`config.mk`:
```
export PLATFORM = asap7
export DESIGN_NAME = alu_req_driver
export DESIGN_NICKNAME = d
export VERILOG_FILES = /design/src/rtl/alu_hw_pkg.sv /design/src/rtl/alu_res_counter.sv /design/src/rtl/alu_req_driver.sv
export SDC_FILE = /design/constraint.sdc
export NUM_CORES = 1
export LEC_CHECK = 0
export BUFFER_PORTS_ARGS = -buffer_cell BUFx2_ASAP7_75t_R
export CORE_MARGIN = 1
export CORE_UTILIZATION = 61
export CORNER = TC
export CTS_BUF_LIST = BUFx4_ASAP7_75t_R
export DETAILED_ROUTE_END_ITERATION = 16
export PLACE_DENSITY = 0.86
export SKIP_LAST_GASP = 1
export SYNTH_ARGS = -nofsm -noshare
export SYNTH_HDL_FRONTEND = slang
export SYNTH_SLANG_ARGS = --single-unit
```
`constraint.sdc`:
```
# times in ps, capacitances in fF
create_clock -name CLK -period 1065 [get_ports CLK]
set_clock_uncertainty 5 [all_clocks]
set_input_delay 106.5 -clock CLK [delete_from_list [all_inputs] [get_ports CLK]]
set_output_delay 106.5 -clock CLK [all_outputs]
set_load 0.5 [all_outputs]
```
`src/rtl/alu_hw_pkg.sv`:
```
// Shared ALU hardware types: driver FSM states, MOVI encodings and the request descriptor.
package alu_hw_pkg;

  localparam int unsigned OP_WIDTH        = 4;
  localparam int unsigned MOVI_WIDTH      = 2;
  localparam int unsigned REQ_DATA_WIDTH  = 8;
  localparam int unsigned REQ_DELAY_WIDTH = 4;

  localparam logic [MOVI_WIDTH-1:0] MOVI_REG = 2'b00;
  localparam logic [MOVI_WIDTH-1:0] MOVI_MEM = 2'b01;
  localparam logic [MOVI_WIDTH-1:0] MOVI_IMM = 2'b10;

  typedef enum logic [2:0] {
    ST_IDLE,
    ST_FETCH,
    ST_WAIT,
    ST_DRIVE,
    ST_DRAIN
  } alu_state_e;

  typedef struct packed {
    logic [OP_WIDTH-1:0]        op;
    logic [MOVI_WIDTH-1:0]      movi;
    logic [REQ_DATA_WIDTH-1:0]  a;
    logic [REQ_DATA_WIDTH-1:0]  b;
    logic [REQ_DATA_WIDTH-1:0]  mem;
    logic [REQ_DATA_WIDTH-1:0]  imm;
    logic [REQ_DELAY_WIDTH-1:0] delay;
  } alu_req_t;

endpackage

```
`src/rtl/alu_res_counter.sv`:
```
// Result capture for the ALU request driver: registered result copy, received count
// and sticky detection of results that arrive without an outstanding request.
module alu_res_counter #(
  parameter int unsigned DATA_WIDTH = 8,
  parameter int unsigned CNT_WIDTH  = 16
) (
  input  logic                  clk,
  input  logic                  rst_n,
  input  logic                  clear,
  input  logic                  active,
  input  logic                  ex_vld,
  input  logic [DATA_WIDTH-1:0] ex_data,
  input  logic [CNT_WIDTH-1:0]  sent_cnt,
  output logic                  res_vld,
  output logic [DATA_WIDTH-1:0] res,
  output logic [CNT_WIDTH-1:0]  recv_cnt,
  output logic                  err
);

  logic                  res_vld_q, res_vld_d;
  logic [DATA_WIDTH-1:0] res_q, res_d;
  logic [CNT_WIDTH-1:0]  recv_q, recv_d;
  logic                  err_q, err_d;

  always_comb begin
    res_vld_d = active && ex_vld;
    res_d     = res_q;
    recv_d    = recv_q;
    err_d     = err_q;
    if (active && ex_vld) begin
      res_d  = ex_data;
      recv_d = recv_q + CNT_WIDTH'(1);
    end
    if (ex_vld && (!active || recv_q >= sent_cnt)) begin
      err_d = 1'b1;
    end
    // A new run starts from a clean slate even if a stray result lands on the START edge.
    if (clear) begin
      recv_d = '0;
      err_d  = 1'b0;
    end
  end

  always_ff @(posedge clk or negedge rst_n) begin
    if (!rst_n) begin
      res_vld_q <= 1'b0;
      res_q     <= '0;
      recv_q    <= '0;
      err_q     <= 1'b0;
    end else begin
      res_vld_q <= res_vld_d;
      res_q     <= res_d;
      recv_q    <= recv_d;
      err_q     <= err_d;
    end
  end

  assign res_vld  = res_vld_q;
  assign res      = res_q;
  assign recv_cnt = recv_q;
  assign err      = err_q;

endmodule

```
`src/rtl/alu_req_driver.sv`:
```
// Initiator for the ALU request/result interface: fetches descriptors, waits their
// pre-issue delay, drives them with ACT/ALU_RDY handshake and tracks completion of a run.
module alu_req_driver
  import alu_hw_pkg::*;
#(
  parameter int unsigned DATA_WIDTH  = 8,
  parameter int unsigned DELAY_WIDTH = 4,
  parameter int unsigned CNT_WIDTH   = 16
) (
  input  logic                   CLK,
  input  logic                   RST_N,
  input  logic                   START,
  input  logic [CNT_WIDTH-1:0]   TRANS_NUM,
  input  logic                   IN_VLD,
  output logic                   IN_RDY,
  input  logic [3:0]             IN_OP,
  input  logic [1:0]             IN_MOVI,
  input  logic [DATA_WIDTH-1:0]  IN_A,
  input  logic [DATA_WIDTH-1:0]  IN_B,
  input  logic [DATA_WIDTH-1:0]  IN_MEM,
  input  logic [DATA_WIDTH-1:0]  IN_IMM,
  input  logic [DELAY_WIDTH-1:0] IN_DELAY,
  output logic                   ACT,
  output logic [3:0]             OP,
  output logic [1:0]             MOVI,
  output logic [DATA_WIDTH-1:0]  REG_A,
  output logic [DATA_WIDTH-1:0]  REG_B,
  output logic [DATA_WIDTH-1:0]  MEM,
  output logic [DATA_WIDTH-1:0]  IMM,
  input  logic                   ALU_RDY,
  input  logic                   EX_ALU_VLD,
  input  logic [DATA_WIDTH-1:0]  EX_ALU,
  output logic                   RES_VLD,
  output logic [DATA_WIDTH-1:0]  RES,
  output logic [CNT_WIDTH-1:0]   SENT_CNT,
  output logic [CNT_WIDTH-1:0]   RECV_CNT,
  output logic                   BUSY,
  output logic                   DONE,
  output logic                   ERR
);

  alu_state_e           state_q, state_d;
  alu_req_t             req_q, req_d;
  logic [CNT_WIDTH-1:0] target_q, target_d;
  logic [CNT_WIDTH-1:0] sent_q, sent_d;
  logic                 done_q, done_d;
  logic                 start_run;
  logic [CNT_WIDTH-1:0] recv_cnt;

  // The descriptor's delay field doubles as the pre-issue countdown.
  always_comb begin
    state_d   = state_q;
    req_d     = req_q;
    target_d  = target_q;
    sent_d    = sent_q;
    done_d    = 1'b0;
    start_run = 1'b0;
    unique case (state_q)
      ST_IDLE: begin
        if (START) begin
          start_run = 1'b1;
          target_d  = TRANS_NUM;
          sent_d    = '0;
          state_d   = (TRANS_NUM == '0) ? ST_DRAIN : ST_FETCH;
        end
      end
      ST_FETCH: begin
        if (IN_VLD) begin
          req_d = '{op: IN_OP, movi: IN_MOVI, a: IN_A, b: IN_B,
                    mem: IN_MEM, imm: IN_IMM, delay: IN_DELAY};
          state_d = (IN_DELAY != '0) ? ST_WAIT : ST_DRIVE;
        end
      end
      ST_WAIT: begin
        req_d.delay = req_q.delay - REQ_DELAY_WIDTH'(1);
        if (req_q.delay == REQ_DELAY_WIDTH'(1)) begin
          state_d = ST_DRIVE;
        end
      end
      ST_DRIVE: begin
        if (ALU_RDY) begin
          sent_d  = sent_q + CNT_WIDTH'(1);
          state_d = (sent_d < target_q) ? ST_FETCH : ST_DRAIN;
        end
      end
      ST_DRAIN: begin
        if (recv_cnt == target_q) begin
          done_d  = 1'b1;
          state_d = ST_IDLE;
        end
      end
      default: state_d = ST_IDLE;
    endcase
  end

  always_ff @(posedge CLK or negedge RST_N) begin
    if (!RST_N) begin
      state_q  <= ST_IDLE;
      req_q    <= '0;
      target_q <= '0;
      sent_q   <= '0;
      done_q   <= 1'b0;
    end else begin
      state_q  <= state_d;
      req_q    <= req_d;
      target_q <= target_d;
      sent_q   <= sent_d;
      done_q   <= done_d;
    end
  end

  alu_res_counter #(
    .DATA_WIDTH(DATA_WIDTH),
    .CNT_WIDTH (CNT_WIDTH)
  ) u_res_counter (
    .clk     (CLK),
    .rst_n   (RST_N),
    .clear   (start_run),
    .active  (BUSY),
    .ex_vld  (EX_ALU_VLD),
    .ex_data (EX_ALU),
    .sent_cnt(sent_q),
    .res_vld (RES_VLD),
    .res     (RES),
    .recv_cnt(recv_cnt),
    .err     (ERR)
  );

  assign IN_RDY   = (state_q == ST_FETCH);
  assign ACT      = (state_q == ST_DRIVE);
  assign BUSY     = (state_q != ST_IDLE);
  assign DONE     = done_q;
  assign SENT_CNT = sent_q;
  assign RECV_CNT = recv_cnt;

  assign OP    = ACT ? req_q.op   : '0;
  assign MOVI  = ACT ? req_q.movi : '0;
  assign REG_A = ACT ? req_q.a    : '0;
  assign REG_B = ACT ? req_q.b    : '0;
  assign MEM   = ACT ? req_q.mem  : '0;
  assign IMM   = ACT ? req_q.imm  : '0;

endmodule
```
# --- Word-level counts from Yosys, hierarchy flattened ---
# Cells that the tools add are included.
op_classes:
  n_div: 0
  n_addsub: 3
  n_eq_ne: 11
  shifts: 0
  mux: 28
  n_lt_le_gt_ge: 2
  bitwise: 0
  multipliers: 0
  n_reduce_logical: 17
ops:
  columns: ["operator", "n"]
  rows:
  - ["$mux W16", 4]
  - ["$add A16 B1 Y16 const B", 2]
  - ["$mux W8", 4]
  - ["$pmux W16 S2", 1]
  - ["$mux W3", 7]
  - ["$eq A16 B16 Y1", 1]
  - ["$ge A16 B16 Y1", 1]
  - ["$logic_not A16 Y1", 1]
  - ["$lt A16 B16 Y1", 1]
  - ["$pmux W3 S5", 1]
  - ["$mux W4", 2]
  - ["$ne A2 B2 Y1 const B", 4]
  - ["$pmux W4 S2", 1]
  - ["$reduce_bool A2 Y1", 4]
  - ["$mux W1", 7]
  - ["$eq A3 B2 Y1 const B", 2]
  - ["$reduce_and A2 Y1", 3]
  - ["$reduce_and A5 Y1", 1]
  - ["$eq A4 B1 Y1 const B", 1]
  - ["$reduce_bool A4 Y1", 1]
  - ["$sub A4 B1 Y4 const B", 1]
  - ["$eq A3 B1 Y1 const B", 1]
  - ["$eq A3 B3 Y1 const B", 1]
  - ["$logic_not A3 Y1", 1]
  - ["other kinds (7)", 8]
word_totals:
  mem_bits_rw: 0
  latchBits: 0
  output_inout_bits: 84
  reg_bits: 104
  rom_bits: 0
  memories: 0

# --- Logic depth before layout (Yosys ltp) ---
# Gate-level depths: netlist (run 1).
logic_depth:
  word_depth: 6
  depth_mapped: 11

# --- Hierarchy ---
# A second synthesis (run 1) with hierarchy kept.
unflattened:
  hier_cells: 648
  area_unflattened_um2: 90.848
by_module_without_submodules:
  columns: ["module", "cells_per_inst", "seq_area_each_um2", "instances", "area_per_inst_um2"]
  rows:
  - ["alu_req_driver", 481, 29.568, 1, 68.001]
  - ["alu_res_counter", 167, 9.856, 1, 22.847]

# --- Least setup slack after synthesis (run 1) ---
# Ideal clock, no wire load.
synth_timing:
  path_kind: "reg2reg"
  startpoint: "register state_q[0]"
  endpoint: "register u_res_counter.recv_q[15] (netlist: u_res_counter.recv_cnt[15])"
  path_slack_ps: 620.3
  arrival_ps: 420.9
  n_path_buf: 0
  stages_incl_launch_ff: 11
  synth_period_minus_slack_ps: 444.7
  required_time_ps: 1041.2
  setup_ps: 18.8
  path_cell_list: "DFFASRHQNx1 > AND3x2 > INVx3 > NAND2x2 > OR4x1 > OR3x1 > OR5x1 > OR4x1 > OR4x1 > XNOR2x1 > AND2x2"
synth_via:
  elab_chain_len: 3
  elab_cells_between_ends: 6
  cone_classes: "2 x mux; 4 x reduce/logical"
synth_lines:
  columns: ["element", "line", "text"]
  rows:
  - ["start, declared", "alu_req_driver.sv:42", "alu_state_e state_q, state_d;"]
  - ["start signal, assigned", "alu_req_driver.sv:104", "state_q <= state_d;"]
  - ["$logic_not A3 Y1 or $reduce_bool A3 Y1 (tied branches)", "alu_req_driver.sv:58, alu_req_driver.sv:131", null]
  - ["$mux W1 or $logic_and A1 B1 Y1 (tied branches)", "alu_req_driver.sv:58, alu_res_counter.sv:30", null]
  - ["$mux W16 or $reduce_bool A2 Y1 (tied branches)", null, null]
  - ["end signal, assigned", "alu_res_counter.sv:53", "recv_q <= recv_d;"]
  - ["end, declared", "alu_res_counter.sv:22", "logic [CNT_WIDTH-1:0] recv_q, recv_d;"]
# Several ways; a longest one is shown, not always the timed one.
# A chain may end at the register's enable or synchronous reset.

# --- Worst setup path after layout (run 1) ---
# Ends and elaborated chain as after synthesis.

==> flow_metrics.py, run 1 <==
metrics = {
    "status": {
        "status": "finished, final reports clean",
    },
    "final_layout": {
        "diodes": 0,
        "final_common_cell": "BUFx2",
        "drive_gt1_frac": 0.301,
        "nets": 966,
        "fin_area_sq_um": 109,
        "mostFrequentLayoutCells": "154 x BUFx2, 104 x DFFASRHQNx1, 104 x TIEHIx1, 104 x AO21x1, 88 x NOR2x1",
        "stdcell_count": 987,
        "area_delta_synth_final_pct": 19.3,
    },
    "routing": {
        "routed_wl_um": 1970,
        "vias": 6995,
        "drtAntennaViolNets": 0,
        "via_per_inst": 7.09,
        "drtIter0Drc": 273,
        "dr.pass1.iters": 4,
        "avgRoutedWirePerCell_um": 2.00,
        "drc_errors": 0,
    },
    "run": {
        "drv_cap": 0,
    },
    "timing": {
        "fmax_mhz": 1900,
        "layout_min_cycle_time_ps": 525,
        "setup_viol": 0,
        "hold_viol_final": 0,
        "worst_pin_slew_ps": 298,
        "final_max_slew_viol_count": 0,
        "rsz0062_at_grt": "false",
        "relSlewSlack": 0.0699,
        "worst_slack_ps": 540,
        "tns_ps": 0,
        "finalCritPeriodShare": 0.493,
    },
    "power_and_ir_drop": {
        "p_int_uw": 345,
        "comb_power_share": 0.524,
        "irDropWorstVdd_uv": 1910,
        "p_clk_frac": 0.105,
        "p_leak_uw": 0.0754,
        "pwr-share-seq": 0.371,
        "switching_power_uw": 235,
        "switching_share": 0.405,
        "pwr_density_cell_nw_per_um2": 5340,
    },
    "yosys": {
        "syn_area_sq_um": 91.0,
        "synthDistinctLibCells": 39,
        "synth_cells": 664,
        "yosysWarnings": 1,
        "synth-adder-area-share": 0.00433,
        "synth_compound_area_frac": 0.194,
        "synthSimpleGateAreaFrac": 0.239,
        "synth-seq-cells": 104,
        "avgSynthCellArea_sq_um": 0.137,
        "synth_top_area_frac": 0.433,
        "synth_comb_area_leader": "simple AND/OR/NAND/NOR gates",
        "synth_seq_area_share": 0.433,
        "netlist.top_cell.by_area": "DFFASRHQNx1",
        "synth_xor_area_frac": 0.0619,
        "yosys-top-cells-area": "DFFASRHQNx1 43%, AO21x1 10%, NOR2x1 8.5%, XNOR2x2 4.8%, AND3x1 4.6%",
    },
    "placement": {
        "place_hpwl_um": 1520,
        "port_buffers": 155,
        "routabilityCongestion": 0.597,
        "dp.cells": 971,
        "dpl_cell_area_sq_um": 107,
        "pre_cts_ws_ps": 550,
    },
    "critical_path": {
        "rr_startpoint": "state_q[0]",
        "crit_chain": "AND3x2, INVx3, NAND2x2, OR4x1, OR3x1, OR5x1, OR4x1, OR4x1, XNOR2x1, AND2x2",
        "regToRegSetupSlack_ps": 540,
        "r2r_end": "u_res_counter.recv_cnt[15]",
        "crit_path_max_fanout": 14,
        "crit_path_frequent_cell": "OR4x1",
        "rr_worst_depth": 10,
        "slowest_delay_ps": 82,
        "cp.required_ps": 1112,
        "crit_path_start_kind": "flip-flop",
        "worstSetupPathType": "flip-flop to flip-flop",
        "cp.arrival_ps": 572,
        "slowest_stage": "DFFASRHQNx1",
        "endpoint_kind": "flip-flop",
    },
    "clock_network": {
        "insertion_delay_ps": 69,
        "cts_sinks": 104,
        "post_cts_resized": 0,
        "cts_tree": "built",
        "htreeDepth": 3,
        "clockBufferDepth": 2,
        "clockRootBuffer": "BUFx4",
        "cts_setup_buffers": 0,
        "cts_buffers": 9,
        "clkTransAtPathRegs_ps": 31,
        "cts_hold_buf": 0,
    },
    "global_routing": {
        "grt_max_degree": 80,
        "grt_pass1_wl_um": 3090,
        "track_usage": 0.120,
        "grt_overflow": 0,
        "grt_pass1_vias": 6325,
    },
    "floorplanning": {
        "pin_count": 156,
        "dieArea_sq_um": 202,
        "start_util": 0.630,
        "dieWidth_um": 14.2,
        "core_area_sq_um": 144,
        "row_count": 44,
        "die_h_um": 14.2,
    },
    "min_path": {
        "hp-class": "input pin to asynchronous set/reset pin",
    },
}
[stage by stage]
| stage | hold WS (ps) | power (uW) | utilization |
|---|---|---|---|
| floorplan | 63.7 | 460 | - |
| global placement | 65.2 | 513 | 0.738 |
| detailed placement | 66.0 | 520 | 0.738 |
| CTS | 45.5 | 579 | 0.752 |
| global route | 42.9 | 601 | 0.752 |
| finish | 43.2 | 580 | 0.752 |
[area by class of cell]
class	count	area [sq um]
clock inverters	7	1.09
multi-input cells	449	45.4
inverters	68	3.00
repair buffers	158	11.6
fillers	713	35.8
clock buffers	9	0.919
tie cells	104	4.55
flip-flops and latches	104	39.4
well taps	88	2.57
[worst max-delay path, delay by kind of cell (launching register included)]
kind | cells | cell delay (ps)
buf+inv | 1 | 34
flops | 1 | 82
simple gates | 8 | 364
xor+xnor | 1 | 15
[worst max-delay path by stage]
stage,depth (start not counted),slack (ps),end,start
4_1_cts,10,546,u_res_counter.recv_cnt[15],state_q[0]
6_report,10,540,u_res_counter.recv_cnt[15],state_q[0]
5_1_grt,10,527,u_res_counter.recv_cnt[15],state_q[0]
2_1_floorplan,10,620,u_res_counter.recv_cnt[15],state_q[0]
3_5_place_dp,10,550,u_res_counter.recv_cnt[15],state_q[0]
3_3_place_gp,10,560,u_res_counter.recv_cnt[15],state_q[0]
[logic make-up (layout without fill, tap and decap cells)]
kind of cell,Yosys count,in the layout
XOR/XNOR,35,35
flip-flops,104,104
AND/OR/NAND/NOR,240,240
AO/OA/AOI/OAI,171,171
buffers and inverters,110,242
other,1,104
adder cells (fa/ha/maj),3,3
[cell usage after synthesis, drive strengths merged]
| library cell | instances |
|---|---|
| AND2 | 20 |
| TIEHI | 1 |
| OR2 | 11 |
| BUF | 42 |
| AO33 | 1 |
| NOR3 | 1 |
| AND5 | 3 |
| OA33 | 2 |
| AOI211 | 2 |
| XOR2 | 7 |
| AND4 | 6 |
| MAJ | 3 |
| NAND3 | 1 |
| DFFASRHQN | 104 |
| AND3 | 49 |
| AO32 | 5 |
| OR5 | 8 |
| OA22 | 2 |
| NAND2 | 27 |
| OR4 | 11 |
| AOI22 | 1 |
| AOI221 | 2 |
| OA211 | 9 |
| AO211 | 1 |
| OA21 | 11 |
| OR3 | 15 |
| AO21 | 104 |
| AOI21 | 4 |
| INV | 68 |
| OAI22 | 2 |
| AO221 | 4 |
| XNOR2 | 28 |
| AO22 | 8 |
| NOR2 | 88 |
| OAI21 | 13 |
[power groups by stage]
stage	logic, uW	clock network, uW	registers [uW]
floorplan	253	0	207
global placement	297	0	216
detailed placement	302	0	218
CTS	303	61.5	214
global route	317	65.4	218
finish	304	60.8	215
[state kept, by name, indices dropped and copies added, names as in the netlist]
signal / count
req_q: 42
SENT_CNT: 16
target_q: 16
u_res_counter.recv_cnt: 16
u_res_counter.res: 8
state_q: 3
DONE: 1
u_res_counter.err: 1
u_res_counter.res_vld: 1
[routing by layer]
metal,track usage,routed length (um),vias up
M5,0.0362,79,0
M3,0.240,957,605
M6,0,0,0
M7,0,0,-
M1,-,-,2602
M2,0.278,648,3703
M4,0.0343,289,85
No activity file was read; power rests on OpenSTA's default activity.
==> inputs of run 2 (changes only) <==
--- a/config.mk
+++ b/config.mk
@@ -7,11 +7,11 @@
 export LEC_CHECK = 0
 export BUFFER_PORTS_ARGS = -buffer_cell BUFx2_ASAP7_75t_R
 export CORE_MARGIN = 1
-export CORE_UTILIZATION = 61
+export CORE_UTILIZATION = 57
 export CORNER = TC
 export CTS_BUF_LIST = BUFx4_ASAP7_75t_R
 export DETAILED_ROUTE_END_ITERATION = 16
-export PLACE_DENSITY = 0.86
+export PLACE_DENSITY = 0.81
 export SKIP_LAST_GASP = 1
 export SYNTH_ARGS = -nofsm -noshare
 export SYNTH_HDL_FRONTEND = slang
==> constraint.sdc (replaced) <==
# times in ps, capacitances in fF
create_clock -name CLK -period 535 [get_ports CLK]
set_clock_uncertainty 5 [all_clocks]
set_input_delay 53.5 -clock CLK [delete_from_list [all_inputs] [get_ports CLK]]
set_output_delay 53.5 -clock CLK [all_outputs]
set_load 0.5 [all_outputs]
==> run 2 against run 1 <==
Clock power grew 99%. Critical path depth is the same. Critical path type unchanged. Final area grew 3.7%. Global-route usage shrank 0.47 points.
==> flow_metrics.py, run 2 (synthesized netlist as in run 1, its figures left out) <==
metrics = {
    "power_and_ir_drop": {
        "comb_power_share": 0.530,
        "switching_power_uw": 471,
        "p_clk_frac": 0.104,
        "p_leak_uw": 0.0801,
        "p_int_uw": 695,
        "pwr_density_cell_nw_per_um2": 10400,
        "irDropWorstVdd_uv": 3430,
        "switching_share": 0.404,
        "power_uw": 1170,
        "pwr-share-seq": 0.366,
    },
    "global_routing": {
        "grt_pass1_vias": 6640,
        "grt_pass1_wl_um": 3190,
        "grt_max_degree": 76,
        "grt_overflow": 0,
        "track_usage": 0.115,
    },
    "run": {
        "drv_cap": 0,
    },
    "final_layout": {
        "top_register": "req_q",
        "nFillCells": 781,
        "mostFrequentLayoutCells": "201 x BUFx2, 104 x DFFASRHQNx1, 104 x TIEHIx1, 104 x AO21x1, 88 x NOR2x1",
        "drive_gt1_frac": 0.340,
        "nets": 1019,
        "area_delta_synth_final_pct": 23.8,
        "finish.utilization": 0.720,
        "diodes": 0,
        "largest_register_ffs": 42,
        "final_common_cell": "BUFx2",
    },
    "clock_network": {
        "post_cts_resized": 0,
        "clkTransAtPathRegs_ps": 31,
        "cts_tree": "built",
        "clockBufferDepth": 2,
        "cts_buffers": 9,
        "clockRootBuffer": "BUFx4",
        "cts_sinks": 104,
        "htreeDepth": 3,
        "insertion_delay_ps": 69,
    },
    "timing": {
        "worst_pin_slew_ps": 227,
        "tns_ps": 0,
        "rsz0062_at_grt": "false",
        "fmax_mhz": 2120,
        "relSlewSlack": 0.290,
        "setup_viol": 0,
        "finalCritPeriodShare": 0.882,
        "hold_viol_final": 0,
        "layout_min_cycle_time_ps": 472,
        "final_max_slew_viol_count": 0,
    },
    "critical_path": {
        "worstSetupPathType": "flip-flop to flip-flop",
        "cp.arrival_ps": 519,
        "crit_path_max_fanout": 10,
        "rr_startpoint": "state_q[0]",
        "cp.required_ps": 583,
        "endpoint_kind": "flip-flop",
        "crit_start": "state_q[0]",
        "r2r_end": "u_res_counter.recv_cnt[15]",
        "crit_path_start_kind": "flip-flop",
        "rr_worst_depth": 10,
        "regToRegSetupSlack_ps": 63,
    },
    "placement": {
        "port_buffers": 155,
        "routabilityCongestion": 0.592,
        "place_hpwl_um": 1540,
    },
    "floorplanning": {
        "dieArea_sq_um": 214,
        "dieWidth_um": 14.6,
        "pin_count": 156,
        "start_util": 0.582,
        "core_area_sq_um": 156,
        "die_h_um": 14.6,
        "row_count": 46,
    },
    "routing": {
        "drtAntennaViolNets": 0,
        "routed_wl_um": 2060,
        "via_per_inst": 6.95,
        "avgRoutedWirePerCell_um": 1.97,
        "drtIter0Drc": 189,
        "dr.pass1.iters": 6,
        "drc_errors": 0,
        "vias": 7253,
    },
    "status": {
        "status": "finished, final reports clean",
    },
    "min_path": {
        "hold_end": "u_res_counter.res[7]",
        "hp-start": "EX_ALU[7]",
        "hp-class": "input pin to flip-flop",
        "hold_depth": 3,
    },
}
## run 2: cell count changes in the layout (fill, tap and decap cells not counted), sizes merged
| cell | change |
|---|---|
| CKINVDC | -1 |
| BUF | +53 |
| INV | +1 |
## run 2: how the worst max path moves through the flow
stage / cells after the start / to / slack, ps
after floorplan: 10 / u_res_counter.recv_cnt[15] / 90
after detailed placement: 10 / u_res_counter.recv_cnt[15] / 70
after global placement: 10 / u_res_counter.recv_cnt[15] / 76
final: 10 / u_res_counter.recv_cnt[15] / 63
after CTS: 10 / u_res_counter.recv_cnt[15] / 63
after global routing: 10 / u_res_counter.recv_cnt[15] / 51
## run 2: worst max-delay path, stage by stage (launching register included)
cell and delay (ps):
DFFASRHQNx1 82, AND3x2 35, INVx3 11, NAND2x2 17, OR4x1 53, OR3x1 47
OR5x1 65, OR4x1 51, OR4x1 49, XNOR2x1 15, AND2x2 22
## run 2: what timing repair did
action / CTS / global route
hold buffers: 47 / 0
setup buffers: 0 / 0
hold endpoints to repair: 47 / 0
## run 2: final cells by class
| class | instances | area, sq um | share of cell area |
|---|---|---|---|
| clock buffers | 9 | 0.919 | 0.00816 |
| repair buffers | 211 | 15.7 | 0.139 |
| inverters | 68 | 3.00 | 0.0267 |
| multi-input cells | 449 | 45.4 | 0.404 |
| flip-flops and latches | 104 | 39.4 | 0.350 |
| well taps | 92 | 2.68 | 0.0238 |
| tie cells | 104 | 4.55 | 0.0404 |
| clock inverters | 7 | 0.875 | 0.00777 |
## run 2: metrics by stage
| step | hold slack, ps | setup WS [ps] | cells | instance area [sq um] |
|---|---|---|---|---|
| 2_1_floorplan | 27.3 | 90.3 | 767 | 95.5 |
| 6_report | 7.74 | 63.2 | 1044 | 113 |
| 5_1_grt | 3.47 | 51.4 | 1044 | 113 |
| 3_3_place_gp | 65.3 | 76.5 | 981 | 107 |
| 3_5_place_dp | 65.3 | 69.5 | 981 | 107 |
| 4_1_cts | 5.96 | 62.9 | 1044 | 113 |
## run 2: power by group through the flow
stage / Clock [uW] / Sequential [uW] / Combinational (uW)
after floorplan: 0 / 413 / 503
after global placement: 0 / 430 / 600
after detailed placement: 0 / 433 / 608
after CTS: 122 / 426 / 617
after global routing: 129 / 433 / 645
final: 121 / 427 / 618
## run 2: layer usage
metal  track usage  up-vias  routed length [um]
M1               -     2708                   -
M2           0.264     3887                 700
M3           0.238      566                1010
M4          0.0287       92                 254
M5          0.0330        0                  86
M6               0        0                   0
M7               0        -                   0
==> inputs of run 3 (changes only) <==
--- a/config.mk
+++ b/config.mk
@@ -6,6 +6,7 @@
 export NUM_CORES = 1
 export LEC_CHECK = 0
 export BUFFER_PORTS_ARGS = -buffer_cell BUFx2_ASAP7_75t_R
+export CORE_ASPECT_RATIO = 0.75
 export CORE_MARGIN = 1
 export CORE_UTILIZATION = 57
 export CORNER = TC
==> constraint.sdc (replaced) <==
# times in ps, capacitances in fF
create_clock -name CLK -period 540 [get_ports CLK]
set_clock_uncertainty 5 [all_clocks]
set_input_delay 108 -clock CLK [delete_from_list [all_inputs] [get_ports CLK]]
set_output_delay 108 -clock CLK [all_outputs]
set_load 0.5 [all_outputs]
==> run 3 against run 2 <==
Sequential share of layout area increased by 1.1 points. First-iteration DRC count increased by 8.5%. Utilization decreased by 2.5 points. Sequential power about the same. Die area increased by 0.25%. Count of clock-buffer cells in the layout unchanged. Non-clock buffer count decreased by 48. Final area decreased by 3.2%. Critical path type unchanged. Via count decreased by 1.5%. Cell count decreased by 5.7%. Combinational power decreased by 2%.
==> flow_metrics.py, run 3 (synthesized netlist as in run 1, its figures left out) <==
metrics = {
    "status": {
        "status": "finished, final reports clean",
    },
    "timing": {
        "tns_ps": 0,
        "layout_min_cycle_time_ps": 498,
        "final_max_slew_viol_count": 0,
        "relSlewSlack": 0.105,
        "fmax_mhz": 2010,
        "setup_viol": 0,
        "hold_viol_final": 0,
        "finalCritPeriodShare": 0.922,
        "rsz0062_at_grt": "false",
        "worst_pin_slew_ps": 286,
    },
    "routing": {
        "routed-wl-m3_um": 965,
        "drtAntennaViolNets": 0,
        "drc_errors": 0,
        "drtIter0Drc": 205,
        "dr.pass1.iters": 4,
        "via_per_inst": 7.26,
        "avgRoutedWirePerCell_um": 2.13,
        "routed_wl_um": 2090,
        "wl_m4_um": 304,
        "vias": 7141,
        "drt-m2-wl_um": 731,
    },
    "clock_network": {
        "insertion_delay_ps": 71,
        "clockRootBuffer": "BUFx4",
        "cts_setup_buffers": 0,
        "cts_tree": "built",
        "cts_sinks": 104,
        "clockBufferDepth": 2,
        "htreeDepth": 3,
        "cts_buffers": 9,
        "cts_hold_buf": 0,
        "post_cts_resized": 0,
        "clkTransAtPathRegs_ps": 35,
    },
    "critical_path": {
        "crit_chain": "AND3x2, INVx3, NAND2x2, OR4x1, OR3x1, OR5x1, OR4x1, OR4x1, XNOR2x1, AND2x2",
        "worstSetupPathType": "flip-flop to flip-flop",
        "slowest_delay_ps": 82,
        "slowest_stage": "DFFASRHQNx1",
        "crit_path_max_fanout": 12,
        "cp_top_family": "simple AND/OR/NAND/NOR gates",
        "cp.required_ps": 588,
        "cp.arrival_ps": 546,
        "endpoint_kind": "flip-flop",
        "cp.buffers_inverters": 1,
        "crit_path_frequent_cell": "OR4x1",
        "crit_path_start_kind": "flip-flop",
        "crit_start": "state_q[0]",
        "rr_startpoint": "state_q[0]",
    },
    "global_routing": {
        "grt_max_degree": 80,
        "grt_pass1_vias": 6568,
        "grt_overflow": 0,
        "track_usage": 0.117,
        "grt_pass1_wl_um": 3280,
    },
    "power_and_ir_drop": {
        "p_leak_uw": 0.0769,
        "pwr_density_cell_nw_per_um2": 10700,
        "irDropWorstVdd_uv": 4500,
        "power_uw": 1160,
    },
    "run": {
        "drv_cap": 0,
    },
    "final_layout": {
        "drive_gt1_frac": 0.305,
        "nets": 971,
        "final_common_cell": "BUFx2",
        "top_register": "req_q",
        "largest_register_ffs": 42,
        "nFillCells": 828,
        "area_delta_synth_final_pct": 19.9,
        "diodes": 0,
        "mostFrequentLayoutCells": "154 x BUFx2, 104 x DFFASRHQNx1, 104 x TIEHIx1, 104 x AO21x1, 88 x NOR2x1",
    },
    "placement": {
        "port_buffers": 155,
        "place_hpwl_um": 1610,
        "routabilityCongestion": 0.608,
    },
    "floorplanning": {
        "start_util": 0.580,
        "dieWidth_um": 16.6,
        "die_h_um": 12.9,
        "core_area_sq_um": 157,
        "pin_count": 156,
        "row_count": 40,
        "dieArea_sq_um": 215,
    },
    "min_path": {
        "hp-class": "input pin to flip-flop",
        "hp-start": "IN_IMM[1]",
    },
}
-- run 3: cell count changes in the layout (fill, tap and decap cells not counted), sizes merged --
| cell | change |
|---|---|
| BUF | -48 |
| CKINVDC | +1 |
| INV | -1 |
-- run 3: routing by layer --
layer	track usage	vias up	part of all wire
M1	-	2612	-
M2	0.284	3809	0.35
M3	0.217	601	0.46
M4	0.0492	117	0.15
M5	0.0317	2	0.042
M6	0	0	0.00096
M7	0	-	0
-- run 3: power breakdown --
part	internal [uW]	leakage (uW)	switching, uW	total [uW]
Sequential	323	0.0171	102	425
Combinational	322	0.0576	284	606
Clock	40.9	0.00222	91.9	133
Total	686	0.0769	478	1160
-- run 3: worst paths after layout --
| path | cells after the start | end | slack (ps) |
|---|---|---|---|
| min in group asynchronous | 1 | u_res_counter.recv_cnt[5] | 62 |
| setup / recovery | 10 | u_res_counter.recv_cnt[15] | 42 |
| max in group asynchronous | 2 | req_q[6] | 351 |
| hold / removal | 2 | req_q[5] | 46 |
| setup reg to reg | 10 | u_res_counter.recv_cnt[15] | 42 |
| hold reg to reg | 2 | u_res_counter.res[1] | 64 |
-- run 3: through the flow --
step | utilization | hold WS, ps | instance area (sq um) | cells | setup slack, ps
5_1_grt | 0.695 | 40.3 | 109 | 984 | 31.0
3_3_place_gp | 0.681 | 66.0 | 107 | 968 | 54.5
6_report | 0.695 | 46.4 | 109 | 984 | 42.2
4_1_cts | 0.695 | 45.5 | 109 | 984 | 48.1
3_5_place_dp | 0.681 | 65.7 | 107 | 968 | 49.6
2_1_floorplan | - | 63.7 | 95.5 | 767 | 95.3
-- run 3: layout make-up --
type	instances	area, sq um	area share
Timing Repair Buffer	163	12.1	0.111
Clock buffer	9	0.919	0.00842
Multi-Input combinational cell	449	45.4	0.417
Clock inverter	7	1.24	0.0114
Tap cell	80	2.33	0.0214
Inverter	68	3.00	0.0275
Sequential cell	104	39.4	0.362
Tie cell	104	4.55	0.0417
-- run 3: worst register-to-register path, delay by kind of cell, from the launching register on --
family / cells / stage delay (ps)
XOR/XNOR: 1 / 15
buffers and inverters: 1 / 21
flip-flops: 1 / 82
AND/OR/NAND/NOR: 8 / 359
